==> config.mk <==
export PLATFORM = asap7
export DESIGN_NAME = yuv422_word_packer
export DESIGN_NICKNAME = d
export VERILOG_FILES = /design/src/rtl/yuv422_word_packer.sv
export SDC_FILE = /design/constraint.sdc
export NUM_CORES = 1
export LEC_CHECK = 0
export BUFFER_PORTS_ARGS = -buffer_cell BUFx4_ASAP7_75t_R
export CAP_MARGIN = 20
export CORE_ASPECT_RATIO = 0.7
export CORE_MARGIN = 2.5
export CORE_UTILIZATION = 55
export CORNER = BC
export CTS_BUF_LIST = BUFx4_ASAP7_75t_R BUFx8_ASAP7_75t_R
export DETAILED_ROUTE_END_ITERATION = 8
export GPL_TIMING_DRIVEN = 0
export HOLD_SLACK_MARGIN = 10.0
export PLACE_DENSITY = 0.77
export SLEW_MARGIN = 10
export SYNTH_ARGS = -nofsm -noshare
export SYNTH_HDL_FRONTEND = slang
export SYNTH_SLANG_ARGS = --single-unit
==> constraint.sdc <==
# times in ps, capacitances in fF
create_clock -name clk -period 220 [get_ports clk]
set_input_delay 11 -clock clk [delete_from_list [all_inputs] [get_ports clk]]
set_output_delay 11 -clock clk [all_outputs]
set_load 0.5 [all_outputs]
==> src/rtl/yuv422_word_packer.sv <==
// yuv422_word_packer
//   Packs the serial 4:2:2 byte stream (U, Y0, V, Y1 repeating) into 32-bit
//   UYVY words {U,Y0,V,Y1} and buffers them in a DEPTH-word FIFO that drains
//   over a valid/ready interface. The upstream source cannot stall. When the
//   FIFO has no room, a completed word is dropped and the sticky overflow flag
//   is set.
//   Optional build macro YUV_PACK_STATS_EN adds two ports:
//     pair_cnt (accepted words, wraps)
//     drop_cnt (dropped words, saturates)
module yuv422_word_packer #(
  parameter int DEPTH = 4,
  parameter int AW    = 2
) (
  input  logic          clk,
  input  logic          reset,
  input  logic          in_valid,
  input  logic [7:0]    in_data,
  input  logic          sync_clr,
  output logic          out_valid,
  output logic [31:0]   out_data,
  input  logic          out_ready,
  output logic          full,
  output logic          overflow,
  output logic [AW:0]   level
`ifdef YUV_PACK_STATS_EN
  ,
  output logic [15:0]   pair_cnt,
  output logic [7:0]    drop_cnt
`endif
);

  localparam logic [AW:0] LVL_MAX = (AW+1)'(DEPTH);

  // Saturating increment for the 8-bit drop counter.
  function automatic logic [7:0] sat_inc8(input logic [7:0] v);
    return (v == 8'hFF) ? v : v + 8'd1;
  endfunction

  // Byte-assembly state. U and V carry signed chroma; they are stored and
  // forwarded bit-exact.
  logic [1:0]         phase_q, phase_d;
  logic signed [7:0]  u_q, u_d;
  logic [7:0]         y0_q, y0_d;
  logic signed [7:0]  v_q, v_d;

  // FIFO state
  logic [31:0]        mem_q [DEPTH];
  logic [AW-1:0]      wr_ptr_q, wr_ptr_d;
  logic [AW-1:0]      rd_ptr_q, rd_ptr_d;
  logic [AW:0]        level_q, level_d;
  logic               overflow_q, overflow_d;

  logic               pop;
  logic               push_req;
  logic               push_ok;
  logic               drop;
  logic [31:0]        word_in;

  // Handshake decode: a sync_clr byte is always treated as U, so a completion
  // can never coincide with a realign.
  always_comb begin
    pop      = (level_q != '0) && out_ready;
    push_req = in_valid && !sync_clr && (phase_q == 2'd3);
    push_ok  = push_req && ((level_q < LVL_MAX) || pop);
    drop     = push_req && !push_ok;
    word_in  = {u_q, y0_q, v_q, in_data};
  end

  // Next-state for phase, byte lanes, pointers, level and the sticky flag.
  always_comb begin
    phase_d    = phase_q;
    u_d        = u_q;
    y0_d       = y0_q;
    v_d        = v_q;
    wr_ptr_d   = wr_ptr_q;
    rd_ptr_d   = rd_ptr_q;
    level_d    = level_q;
    overflow_d = overflow_q | drop;

    if (sync_clr) begin
      // Realign: discard partial bytes; a coincident byte becomes the new U.
      phase_d    = in_valid ? 2'd1 : 2'd0;
      u_d        = in_valid ? in_data : 8'sd0;
      y0_d       = 8'd0;
      v_d        = 8'sd0;
      overflow_d = 1'b0;
    end else if (in_valid) begin
      phase_d = phase_q + 2'd1;
      case (phase_q)
        2'd0:    u_d  = in_data;
        2'd1:    y0_d = in_data;
        2'd2:    v_d  = in_data;
        default: ;
      endcase
    end

    if (push_ok) wr_ptr_d = wr_ptr_q + 1'b1;
    if (pop)     rd_ptr_d = rd_ptr_q + 1'b1;

    case ({push_ok, pop})
      2'b10:   level_d = level_q + 1'b1;
      2'b01:   level_d = level_q - 1'b1;
      default: level_d = level_q;
    endcase
  end

  // Control and byte-lane registers.
  always_ff @(posedge clk or negedge reset) begin
    if (!reset) begin
      phase_q    <= 2'd0;
      u_q        <= 8'sd0;
      y0_q       <= 8'd0;
      v_q        <= 8'sd0;
      wr_ptr_q   <= '0;
      rd_ptr_q   <= '0;
      level_q    <= '0;
      overflow_q <= 1'b0;
    end else begin
      phase_q    <= phase_d;
      u_q        <= u_d;
      y0_q       <= y0_d;
      v_q        <= v_d;
      wr_ptr_q   <= wr_ptr_d;
      rd_ptr_q   <= rd_ptr_d;
      level_q    <= level_d;
      overflow_q <= overflow_d;
    end
  end

  // FIFO storage. It is cleared on reset so out_data is never X.
  always_ff @(posedge clk or negedge reset) begin
    if (!reset) begin
      for (int i = 0; i < DEPTH; i++) mem_q[i] <= 32'd0;
    end else if (push_ok) begin
      mem_q[wr_ptr_q] <= word_in;
    end
  end

`ifdef YUV_PACK_STATS_EN
  logic [15:0] pair_cnt_q;
  logic [7:0]  drop_cnt_q;

  // Word statistics: these survive sync_clr and clear only on reset.
  always_ff @(posedge clk or negedge reset) begin
    if (!reset) begin
      pair_cnt_q <= 16'd0;
      drop_cnt_q <= 8'd0;
    end else begin
      if (push_ok) pair_cnt_q <= pair_cnt_q + 16'd1;
      if (drop)    drop_cnt_q <= sat_inc8(drop_cnt_q);
    end
  end

  assign pair_cnt = pair_cnt_q;
  assign drop_cnt = drop_cnt_q;
`endif

  assign out_valid = (level_q != '0);
  assign out_data  = mem_q[rd_ptr_q];
  assign full      = (level_q == LVL_MAX);
  assign overflow  = overflow_q;
  assign level     = level_q;

endmodule

==> asap7_excerpts/config.mk <==
# Some lines of asap7/config.mk
# The design's config.mk overrides what is set with ?=.
export DONT_USE_CELLS          = *x1p*_ASAP7* *xp*_ASAP7*
export DONT_USE_CELLS          += SDF* ICG*
export IO_PLACER_H             ?= M4
export IO_PLACER_V             ?= M5
export MIN_ROUTING_LAYER       ?= M2
export MIN_CLK_ROUTING_LAYER   ?= M4
export MAX_ROUTING_LAYER       ?= M7
==> asap7_excerpts/tech.lef <==
# Some lines of asap7/lef/asap7_tech_1x_201209.lef
LAYER M1
  TYPE ROUTING ;
  DIRECTION VERTICAL ;
  PITCH 0.036 ;
  WIDTH 0.018 ;
END M1
LAYER M2
  TYPE ROUTING ;
  DIRECTION HORIZONTAL ;
  WIDTH 0.018 ;
  PITCH 0.045 0.036 ;
END M2
LAYER M3
  TYPE ROUTING ;
  DIRECTION VERTICAL ;
  PITCH 0.036 ;
  WIDTH 0.018 ;
END M3
LAYER M4
  TYPE ROUTING ;
  DIRECTION HORIZONTAL ;
  PITCH 0.048 ;
  WIDTH 0.024 ;
END M4
LAYER M5
  TYPE ROUTING ;
  DIRECTION VERTICAL ;
  PITCH 0.048 ;
  WIDTH 0.024 ;
END M5
LAYER M6
  TYPE ROUTING ;
  DIRECTION HORIZONTAL ;
  PITCH 0.064 ;
  WIDTH 0.032 ;
END M6
LAYER M7
  TYPE ROUTING ;
  DIRECTION VERTICAL ;
  PITCH 0.064 ;
  WIDTH 0.032 ;
  TYPE ROUTING ;
  DIRECTION VERTICAL ;
END M7
# Some lines of asap7/lef/asap7sc7p5t_28_R_1x_220121a.lef
SITE asap7sc7p5t
  CLASS CORE ;
  SIZE 0.054 BY 0.270 ;
END asap7sc7p5t
==> asap7_excerpts/setRC.tcl <==
# Some lines of asap7/setRC.tcl
# kohm/um and fF/um, for estimates until the routed wires are extracted.
set_layer_rc -layer M2 -resistance 4.62311E-02 -capacitance 1.84542E-01
set_layer_rc -layer M3 -resistance 3.63251E-02 -capacitance 1.53955E-01
set_layer_rc -layer M4 -resistance 2.03083E-02 -capacitance 1.89434E-01
set_layer_rc -layer M5 -resistance 1.93005E-02 -capacitance 1.71593E-01
set_layer_rc -layer M6 -resistance 1.18619E-02 -capacitance 1.76146E-01
set_layer_rc -layer M7 -resistance 1.25311E-02 -capacitance 1.47030E-01
set_wire_rc -signal -resistance 3.23151E-02 -capacitance 1.73323E-01
set_wire_rc -clock -resistance 5.13971E-02 -capacitance 1.44549E-01
==> asap7_excerpts/cells.lib <==
/* An excerpt, not the whole library; the values are those that the flow read. It holds, for a
   selection of cell families, the type with the most total area after synthesis of the first run.
   Some cells of the worst setup path after layout of the first run are included. Some of that
   path's arcs have their delay table, with only the index points near the path's slews and loads.
   Where several tables fit an arc's edges, the slowest sets its delay; tables that set no delay on
   this path are left out. The other tables are samples, cut to their first index points. All files
   have the units and conditions of the first. Everything else is left out. */
/* asap7/lib/NLDM/asap7sc7p5t_AO_RVT_FF_nldm_211120.lib.gz */
library (asap7sc7p5t_AO_RVT_FF_nldm_211120) {
  delay_model : table_lookup;
  capacitive_load_unit (1,ff);
  leakage_power_unit : "1pW";
  time_unit : "1ps";
  voltage_unit : "1V";
  nom_temperature : 0;
  nom_voltage : 0.77;
  operating_conditions (PVT_0P77V_0C) {
    process : 1;
    temperature : 0;
    voltage : 0.77;
  }
  lu_table_template (delay_template_7x7_x1) {
    variable_1 : input_net_transition;
    variable_2 : total_output_net_capacitance;
  }
  cell (AO21x1_ASAP7_75t_R) {
    area : 0.08748;
    leakage_power () {
      value : 82.0151;
    }
    pin (Y) {
      direction : output;
      function : "(A1 * A2) + (B)";
      timing () {
        related_pin : "B";
        timing_sense : positive_unate;
        timing_type : combinational;
        when : "(!A1 * A2)";
        cell_fall (delay_template_7x7_x1) {
          index_1 ("10, 20");
          index_2 ("0.72, 1.44");
          values ( \
            "16.1007, 18.2854", \
            "18.1893, 20.3957" \
          );
        }
      }
    }
    pin (A1) {
      direction : input;
      capacitance : 0.620008;
    }
    pin (A2) {
      direction : input;
      capacitance : 0.634173;
    }
    pin (B) {
      direction : input;
      capacitance : 0.634463;
    }
  }
}
/* asap7/lib/NLDM/asap7sc7p5t_INVBUF_RVT_FF_nldm_220122.lib.gz */
library (asap7sc7p5t_INVBUF_RVT_FF_nldm_211120) {
  lu_table_template (delay_template_7x7_x1) {
    variable_1 : input_net_transition;
    variable_2 : total_output_net_capacitance;
  }
  cell (BUFx12f_ASAP7_75t_R) {
    area : 0.26244;
    pin (Y) {
      direction : output;
      function : "A";
      timing () {
        related_pin : "A";
        timing_sense : positive_unate;
        timing_type : combinational;
        cell_rise (delay_template_7x7_x1) {
          index_1 ("5, 10, 20, 40");
          index_2 ("5.76, 11.52, 23.04");
          values ( \
            "11.7695, 13.6289, 16.8438", \
            "13.2901, 15.1454, 18.3575", \
            "15.7783, 17.655, 20.8807", \
            "19.1883, 21.0962, 24.3763" \
          );
        }
      }
    }
    pin (A) {
      direction : input;
      capacitance : 2.60175;
    }
  }
  cell (BUFx6f_ASAP7_75t_R) {
    area : 0.1458;
    pin (Y) {
      direction : output;
      function : "A";
      timing () {
        related_pin : "A";
        timing_sense : positive_unate;
        timing_type : combinational;
        cell_rise (delay_template_7x7_x1) {
          index_1 ("5, 10, 20");
          index_2 ("5.76, 11.52");
          values ( \
            "12.8783, 15.8158", \
            "14.4453, 17.3573", \
            "17.0001, 19.9247" \
          );
        }
      }
    }
    pin (A) {
      direction : input;
      capacitance : 1.33316;
    }
  }
}
/* asap7/lib/NLDM/asap7sc7p5t_OA_RVT_FF_nldm_211120.lib.gz */
library (asap7sc7p5t_OA_RVT_FF_nldm_211120) {
  lu_table_template (delay_template_7x7_x1) {
    variable_1 : input_net_transition;
    variable_2 : total_output_net_capacitance;
  }
  cell (OA211x2_ASAP7_75t_R) {
    area : 0.11664;
    pin (Y) {
      direction : output;
      function : "(A1 * B * C) + (A2 * B * C)";
      timing () {
        related_pin : "B";
        timing_sense : positive_unate;
        timing_type : combinational;
        when : "(A1 * A2 * C)";
        cell_fall (delay_template_7x7_x1) {
          index_1 ("5, 10, 20");
          index_2 ("1.44, 2.88");
          values ( \
            "25.5709, 28.4498", \
            "27.1545, 30.0301", \
            "30.2822, 33.1619" \
          );
        }
      }
    }
    pin (A1) {
      direction : input;
      capacitance : 0.541166;
    }
    pin (A2) {
      direction : input;
      capacitance : 0.570419;
    }
    pin (B) {
      direction : input;
      capacitance : 0.437017;
    }
    pin (C) {
      direction : input;
      capacitance : 0.447261;
    }
  }
  cell (OA21x2_ASAP7_75t_R) {
    area : 0.10206;
    leakage_power () {
      value : 118.393;
    }
    pin (Y) {
      direction : output;
      function : "(A1 * B) + (A2 * B)";
    }
    pin (A1) {
      direction : input;
      capacitance : 0.618357;
    }
    pin (A2) {
      direction : input;
      capacitance : 0.64849;
    }
    pin (B) {
      direction : input;
      capacitance : 0.636321;
    }
  }
}
/* asap7/lib/NLDM/asap7sc7p5t_SIMPLE_RVT_FF_nldm_211120.lib.gz */
library (asap7sc7p5t_SIMPLE_RVT_FF_nldm_250407) {
  lu_table_template (delay_template_7x7) {
    variable_1 : input_net_transition;
    variable_2 : total_output_net_capacitance;
  }
  cell (NAND2x1_ASAP7_75t_R) {
    area : 0.08748;
    pin (Y) {
      direction : output;
      function : "(!A) + (!B)";
      timing () {
        related_pin : "B";
        timing_sense : negative_unate;
        timing_type : combinational;
        cell_fall (delay_template_7x7) {
          index_1 ("10, 20, 40");
          index_2 ("0.72, 1.44");
          values ( \
            "6.2146, 8.04685", \
            "7.52647, 9.95867", \
            "9.01385, 12.2779" \
          );
        }
      }
    }
    pin (A) {
      direction : input;
      capacitance : 1.07898;
    }
    pin (B) {
      direction : input;
      capacitance : 1.08055;
    }
  }
}
/* asap7/lib/NLDM/asap7sc7p5t_SEQ_RVT_FF_nldm_220123.lib */
library (asap7sc7p5t_SEQ_RVT_FF_nldm_220123) {
  lu_table_template (delay_template_7x7) {
    variable_1 : input_net_transition;
    variable_2 : total_output_net_capacitance;
  }
  power_lut_template (passive_power_template_7x1) {
    variable_1 : input_transition_time;
  }
  cell (DFFASRHQNx1_ASAP7_75t_R) {
    area : 0.37908;
    leakage_power () {
      value : 190.671;
    }
    pin (QN) {
      direction : output;
      function : "IQN";
      timing () {
        related_pin : "CLK";
        timing_sense : non_unate;
        timing_type : rising_edge;
        cell_rise (delay_template_7x7) {
          index_1 ("5, 10, 20");
          index_2 ("0.72, 1.44");
          values ( \
            "36.9439, 40.4758", \
            "38.459, 42.001", \
            "41.1668, 44.7092" \
          );
        }
      }
    }
    pin (CLK) {
      direction : input;
      capacitance : 0.503152;
      internal_power () {
        when : "(!D * !RESETN * !SETN * !QN)";
        rise_power (passive_power_template_7x1) {
          index_1 ("5, 10, 20");
          values ( \
            "0.3345, 0.32966, 0.324972" \
          );
        }
      }
    }
    pin (D) {
      direction : input;
      capacitance : 0.623429;
    }
    pin (RESETN) {
      direction : input;
      capacitance : 0.802909;
    }
    pin (SETN) {
      direction : input;
      capacitance : 1.16446;
    }
    ff (IQN,IQNN) {
      clear : "!SETN";
      clocked_on : "CLK";
      next_state : "!D";
      preset : "!RESETN";
    }
  }
}
# Cells and area after synthesis of the first run, for the excerpt's cell types
[synth_cell_usage]
columns = ["lib_cell", "n", "area_um2"]
rows = [
  ["DFFASRHQNx1", 162, 61.411],
  ["OA21x2", 83, 8.471],
  ["AO21x1", 91, 7.961],
  ["NAND2x1", 81, 7.086],
  ["OA211x2", 33, 3.849],
  ["BUFx6f", 6, 0.875],
  ["BUFx12f", 1, 0.262],
  ["other types (28)", 382, 31.537],
  ["total", 839, 121.451],
]

# Cell delays on the worst setup path of the routed design of the first run
# Loads are pin plus wire capacitance. Wire resistance can move a delay away from a plain table lookup.
[layout_launch]
path_type = "reg-to-output"
launch_clk_at_ps = 60.0
[layout_arcs]
columns = ["lib_cell", "pins", "edges", "wire_delay_in_ps", "input_transition_ps", "load_cap_fF", "arc_delay_ps"]
rows = [
  ["DFFASRHQNx1", "CLK -> QN", "rise -> rise", 0.0, 15.3, 1.40, 43.2],
  ["BUFx6f", "A -> Y", "rise -> rise", 0.1, 18.0, 8.72, 17.6],
  ["BUFx12f", "A -> Y", "rise -> rise", 0.9, 13.1, 15.62, 16.6],
  ["BUFx12f", "A -> Y", "rise -> rise", 0.8, 13.6, 9.32, 14.5],
  ["NAND2x1", "B -> Y", "rise -> fall", 0.5, 10.2, 0.55, 5.8],
  ["OA211x2", "B -> Y", "fall -> fall", 0.0, 7.3, 1.46, 26.3],
  ["AO21x1", "B -> Y", "fall -> fall", 0.3, 11.2, 1.41, 18.4],
  ["BUFx4f", "A -> Y", "fall -> fall", 0.2, 11.0, 0.79, 13.2],
]
[layout_path_end]
t_arrival_ps = 218.3
required_ps = 209.0
setup_slack_ps = -9.3

==> results of run 1 <==
==> through the flow <==
stage	util [%]	cell area, um^2	total power [uW]	setup slack (ps)	hold slack (ps)
2_1_floorplan	-	128	3170	29.5	-5.90
3_3_place_gp	63.2	136	3770	14.4	36.9
3_5_place_dp	63.5	137	3800	11.7	24.9
4_1_cts	67.9	146	4780	-11.0	11.3
5_1_grt	68.9	148	5080	-16.6	11.5
6_report	68.9	148	4930	-9.34	14.8
==> final cells by class <==
type                       count  area (um^2)
buffer                        61         7.17
clock buffer                  19         3.18
clock inverter                13         1.05
fill                        1159         66.9
inverter                     117         5.16
multi-input combinational    498         49.6
sequential                   162         61.4
tap                           90         2.62
tie                          162         7.09
timing repair buffer         112         11.0
timing repair inverter         1       0.0583
==> logic make-up (layout without fill, tap and decap cells) <==
family | count (synthesis) | in the layout | share of synthesized area, %
AO/OA/AOI/OAI | 282 | 282 | 24.2
AND/OR/NAND/NOR | 212 | 212 | 16.0
buffers and inverters | 178 | 323 | 8.64
flip-flops | 162 | 162 | 50.6
XOR/XNOR | 4 | 4 | 0.528
other | 1 | 162 | 0.0360
==> critical path: stages (launching register included) <==
cell	delay [ps]
DFFASRHQNx1_ASAP7_75t_R	43
BUFx6f_ASAP7_75t_R	18
BUFx12f_ASAP7_75t_R	17
BUFx12f_ASAP7_75t_R	15
NAND2x1_ASAP7_75t_R	6
OA211x2_ASAP7_75t_R	26
AO21x1_ASAP7_75t_R	18
BUFx4f_ASAP7_75t_R	13
==> report_power, final <==
group,total (uW),leakage [uW],internal [uW],switching (uW)
sequential,1660,0.0183,1440,224
combinational,2420,0.0583,1330,1090
clock,844,0.00349,404,439
==> state kept, by name, summed over array words and instances (netlist names) <==
signal	flops
rd_ptr_q	2
u_q	8
v_q	8
overflow	1
mem_q	128
wr_ptr_q	2
level	3
phase_q	2
y0_q	8
==> worst min-delay path by stage <==
| stage | start | endpoint | slack [ps] |
|---|---|---|---|
| finish | in_valid | phase_q[1]$_DFFE_PN0P_ | 15 |
| global route | in_valid | phase_q[1]$_DFFE_PN0P_ | 12 |
| CTS | in_valid | phase_q[1]$_DFFE_PN0P_ | 11 |
| detailed placement | reset | mem_q[113]$_DFFE_PN0P_ | 25 |
| global placement | in_data[7] | y0_q[7]$_DFFE_PN0P_ | 37 |
| floorplan | reset | level[0]$_DFFE_PN0P_ | -6 |
==> metal layers <==
metal	track usage (%)	vias to the layer above	wire, um
M2	23.1	5081	1080
M1	-	3206	-
M7	0	-	0
M5	1.77	2	58
M6	0	0	0
M4	2.87	66	474
M3	16.9	786	1390
==> placed cells by master, fill, tap and decap left out, drive strengths merged, types with 13 or more instances in the layout <==
master,instances
INV,131
AO21,91
BUF,192
AO22,16
AOI21,48
NOR2,41
OA21,83
AND3,38
AND2,21
NAND2,82
TIEHI,162
OR3,13
DFFASRHQN,162
OA211,33
==> repair_timing <==
action | 4_1_cts | 5_1_grt
setup buffers | 2 | 6
endpoints found under the setup margin | 32 | 35
hold buffers | 48 | 0
pin swaps | 2 | 22
cloned | 2 | 5
resized for setup | 58 | 37
endpoints found under the hold margin | 157 | 0
==> results summary, run 1 <==
The flow ran to the end, but the final reports show violations. The checks that failed: negative setup slack. Across the VDD grid, the largest voltage drop is 9.34 mV.

After synthesis the netlist holds a flip-flop and latch count of 162. The number of vias per cell after detailed routing is 7.40. In this run the clock root is driven by a BUFx4_ASAP7_75t_R. The leakage power summed over all cells came out at 0.0801 uW. The final clock skew is 4.96 ps.

The critical path is of the flip-flop to output port type. The pin count of the biggest net entering global routing came out at 71. The count of cells along the worst hold path is 5. The total number of placement rows came out at 45. Tracing the worst setup path back leads to its startpoint at rd_ptr_q[0]$_DFFE_PN0P_. The maximum achievable frequency came out at 4360 MHz.

The clock transition at the registers of the reported paths is 15 ps. The relative max-transition margin is 59.6%. The area of the core is 215 um^2.

The startpoint identified for the worst register-to-register timing path is phase_q[1]$_DFFE_PN0P_. The distinct cell type count of the synthesized netlist is 35. The sequential share of the synthesized area came out at 50.6%. The initial detailed-routing violation count is 262. The average instance area after synthesis is 0.145 um^2. The share of synthesized area in the top cell type comes to 50.6%.

The dominant cell by count in the synthesized netlist is DFFASRHQNx1_ASAP7_75t_R. The wire-length estimate of the detail-placed layout is 2050 um. The post-synthesis async set-or-reset flop share is 100%.

Counting cells, the worst reg-to-reg path comes to 7. The data required time of the critical path is 209 ps. The floorplan die area came out at 397 um^2. The total standard cell area after synthesis is 121 um^2. STA classifies the critical path startpoint as a flip-flop.

Routability-driven placement finished with a final weighted congestion of 0.571. The slack of the worst reg-to-reg path is 10 ps. The number of failing setup endpoints in the final timing report came out at 32. After layout, the worst path uses 104% of the clock period.

Sorting the synthesized cells by area gives the leading types as DFFASRHQNx1_ASAP7_75t_R, OA21x2_ASAP7_75t_R, AO21x1_ASAP7_75t_R. The growth of design area from synthesis to finish is 22.1%. The total CTS buffers is 17. The measured slew at the worst slew-check pin is 129 ps. At the worst endpoint, the arrival time is 218 ps. The maximum buffer depth of the clock tree is 2. The I/O pin count is 51. The minimum period implied by the final worst setup slack came out at 229 ps. The final count of pins violating max slew is 0. The DRC violation count after routing came out at 0. For this run, the leading register cell type out of synthesis is DFFASRHQNx1_ASAP7_75t_R.

The worst register-to-register path ends at mem_q[62]$_DFFE_PN0P_. The final setup slack of the worst path is -9.34 ps. For this block, the routed nets add up to 3000 um of wire. The count of maximum capacitance violations is 0. After synthesis, the most frequently instantiated cells are DFFASRHQNx1_ASAP7_75t_R, INVx1_ASAP7_75t_R, AO21x1_ASAP7_75t_R.

The setup TNS after final layout came out at -223 ps. The via total after detailed routing is 9141. The number of nets with antenna violations after detailed routing is 0. DFFASRHQNx1_ASAP7_75t_R takes more of the synthesized area than any other cell.

The first-pass iteration count of the detailed router came out at 3. The average detailed-routed wire length per instance is 2.43 um. In this run, placement finished with an instance count of 1140. The warning count from the yosys run came out at 1. The CTS tree is built. The capturing instance or port of the critical path is out_data[31]. Cells with a size suffix above 1 make up 31.5% of the layout. The final instance count without filler cells came out at 1235. The first global-routing pass estimated 4490 um of wire.

The final net count came out at 1145. The number of global-route vias before repair is 7968. The clock latency on the worst-skew pair came out at 61 ps.

The count of final hold-check violations came out at 0. Setup repair after global routing could not meet its margin everywhere. For this run, the total global-route usage over all layers was measured as 9.14%. Along the worst path, the maximum fanout reaches 7.

Global routing finished with a remaining overflow of 0. The floorplan die width came out at 22.8 um. The number of antenna cells inserted is 0. The cell count after synthesis came out at 839. The worst setup path is captured at an output port. During placement, the flow inserted port buffers numbering 48. The vertical extent of the die is 17.4 um. The starting density of the core is 56.4%.

The total number of clock tree sinks is 162. The number of levels in the clock H-tree is 4. The worst hold path belongs to the class input port to flip-flop. Dividing total power by cell area gives a power density of 33200 nW/um^2.
Note: power is estimated with default switching activity, not from simulation.
==> run 2, diff against run 1 <==
--- a/config.mk
+++ b/config.mk
@@ -7,7 +7,7 @@
 export LEC_CHECK = 0
 export BUFFER_PORTS_ARGS = -buffer_cell BUFx4_ASAP7_75t_R
 export CAP_MARGIN = 20
-export CORE_ASPECT_RATIO = 0.7
+export CORE_ASPECT_RATIO = 2
 export CORE_MARGIN = 2.5
 export CORE_UTILIZATION = 55
 export CORNER = BC
==> results summary, run 2 (synthesized netlist as in run 1, its figures left out) <==
The average detailed-routed wire length per instance came out at 2.33 um. The tightest hold margin is 15.2 ps. TritonCTS built the clock tree. The quantity of I/O buffers inserted on ports came out at 48.

The worst setup path is launched from a flip-flop. The leakage power summed over all cells came out at 0.0798 uW. The vertical extent of the die is 26.0 um.

In this run the remaining antenna-violating nets after routing total 0. The routability congestion estimate from global placement is 0.575. The register with the most flip-flops in the layout has 128 of them. The first-pass iteration count of the detailed router is 4.

Setup repair after global routing could not meet its margin everywhere. The path class of the tightest hold or removal check is input port to async pin. At the worst endpoint, the required time is 209 ps. The floorplan die width is 15.5 um. The setup TNS after final layout is -344 ps. Data on the critical path arrives at its endpoint at 222 ps. The area of all placed cells without fillers came out at 150 um^2. The number of levels in the clock H-tree came out at 4. Entering global routing, the biggest net connects 68 pins. The detailed router put a total of 861 um of wire on M2. The slack of the worst reg-to-reg path came out at 6 ps. The maximum achievable frequency came out at 4280 MHz. The overall routing resource usage came out at 8.98%.

The detailed router placed 8856 vias in this run. The minimum period implied by the final worst setup slack is 233 ps. The area of the core is 217 um^2. The checks that failed: negative setup slack. The clock passes through at most 2 buffers.

The final setup slack of the worst path is -13.4 ps. The share of post-route cells with drive strength above 1 came out at 32.2%. The root buffer cell chosen for the clock tree is BUFx4_ASAP7_75t_R. The final clock period utilization by the worst path is 106%. The floorplan die area is 403 um^2. The count of cells in the finished layout, fillers not included, comes to 1294. The first global-routing pass estimated 4550 um of wire. The starting density of the core is 56.1%. The clock transition at the registers of the reported paths came out at 13 ps. The reg-to-reg endpoint is mem_q[123]$_DFFE_PN0P_. The initial detailed-routing violation count is 265. The power density over the cells is 32900 nW/um^2. STA classifies the critical path endpoint as an output port. Of all nets on the critical path, the largest fanout is 6. The number of antenna cells inserted came out at 0. The count of maximum capacitance violations is 0. The number of failing setup endpoints in the final timing report came out at 32. The clock latency on the worst-skew pair came out at 60 ps. The number of global-route vias before repair came out at 7979. The peak supply drop is 16.2 mV. Cells fill 69.3% of the core in the end. Once detailed placement completed, the half-perimeter wirelength came to 2090 um. Leaving out fill and tap cells, the most frequent cells in the layout are DFFASRHQNx1_ASAP7_75t_R, TIEHIx1_ASAP7_75t_R, INVx1_ASAP7_75t_R.

The I/O pin count is 51. The relative max-transition margin came out at 46.7%. The count of final hold-check violations came out at 0. The total routed wirelength is 3020 um. The worst register-to-register path has a depth of 6.

The DRC violation count after routing is 0. The startpoint identified for the worst register-to-register timing path is level[2]$_DFFE_PN0P_. Using the TritonRoute via totals, the vias-per-cell ratio works out to 6.84.

Global routing finished with a remaining overflow of 0. The growth of design area from synthesis to finish came out at 23.6%. The total number of placement rows is 77. Ranked by flip-flop count, first place goes to mem_q. The number of placed instances, taps included, is 1204. The worst setup path is of the flip-flop to output port kind. The clock net in this run drives a total of 162 sinks. The total CTS buffers is 17. The wire length on M4 came out at 366 um.

The final count of pins violating max slew came to 0. The cell area after placement is 139 um^2. The measured slew at the worst slew-check pin is 170 ps. The run finished, with violations left. The total M3 wirelength after detailed routing is 1720 um.

The final net count is 1141. Clock skew on the completed layout was measured at 4.42 ps.
-- run 2: worst max-delay path by stage --
stage | from | endpoint | slack [ps]
after floorplan | phase_q[1]$_DFFE_PN0P_ | mem_q[34]$_DFFE_PN0P_ | 29
after global placement | phase_q[1]$_DFFE_PN0P_ | mem_q[39]$_DFFE_PN0P_ | 17
after detailed placement | level[2]$_DFFE_PN0P_ | mem_q[123]$_DFFE_PN0P_ | 15
after CTS | rd_ptr_q[0]$_DFFE_PN0P_ | out_data[24] | -14
after global routing | rd_ptr_q[0]$_DFFE_PN0P_ | out_data[11] | -21
final | rd_ptr_q[0]$_DFFE_PN0P_ | out_data[11] | -13
-- run 2: critical path, cell delays in order (launching register included) --
cell,delay [ps]
DFFASRHQNx1_ASAP7_75t_R,53
BUFx6f_ASAP7_75t_R,24
BUFx6f_ASAP7_75t_R,18
NAND2x1_ASAP7_75t_R,7
OA211x2_ASAP7_75t_R,26
AO21x1_ASAP7_75t_R,19
BUFx4f_ASAP7_75t_R,14
-- run 2: cell type report --
class | instances | area (um^2)
plain buffers | 60 | 6.49
clock buffers | 27 | 4.21
clock inverters | 4 | 0.292
fillers | 1157 | 66.5
inverters | 117 | 5.15
multi-input cells | 498 | 50.2
flip-flops and latches | 162 | 61.4
well taps | 154 | 4.49
tie cells | 162 | 7.09
repair buffers | 110 | 10.9
-- run 2: stage by stage --
| step | total power [uW] | setup slack [ps] |
|---|---|---|
| 4_1_cts | 4860 | -13.6 |
| 3_3_place_gp | 3770 | 16.9 |
| 6_report | 4930 | -13.4 |
| 2_1_floorplan | 3170 | 29.5 |
| 3_5_place_dp | 3790 | 15.2 |
| 5_1_grt | 5090 | -21.2 |
-- run 2: power by group --
part           switching (uW)  internal, uW
clock network             389           494
registers                 232          1440
logic                    1090          1290
-- run 2: what timing repair did --
action,CTS,global route
gates resized for setup,65,23
endpoints found under the hold margin,115,0
pin swaps,0,8
endpoints found under the setup margin,32,32
setup buffers,5,1
hold buffers,50,0
cloned,2,2
-- run 2: layer usage --
layer,vias to the layer above,share of wire [%],track usage [%]
M1,3197,-,-
M6,0,0,0
M3,657,57,20.9
M5,0,2.4,2.06
M7,-,0,0
M2,4940,29,17.3
M4,62,12,2.82
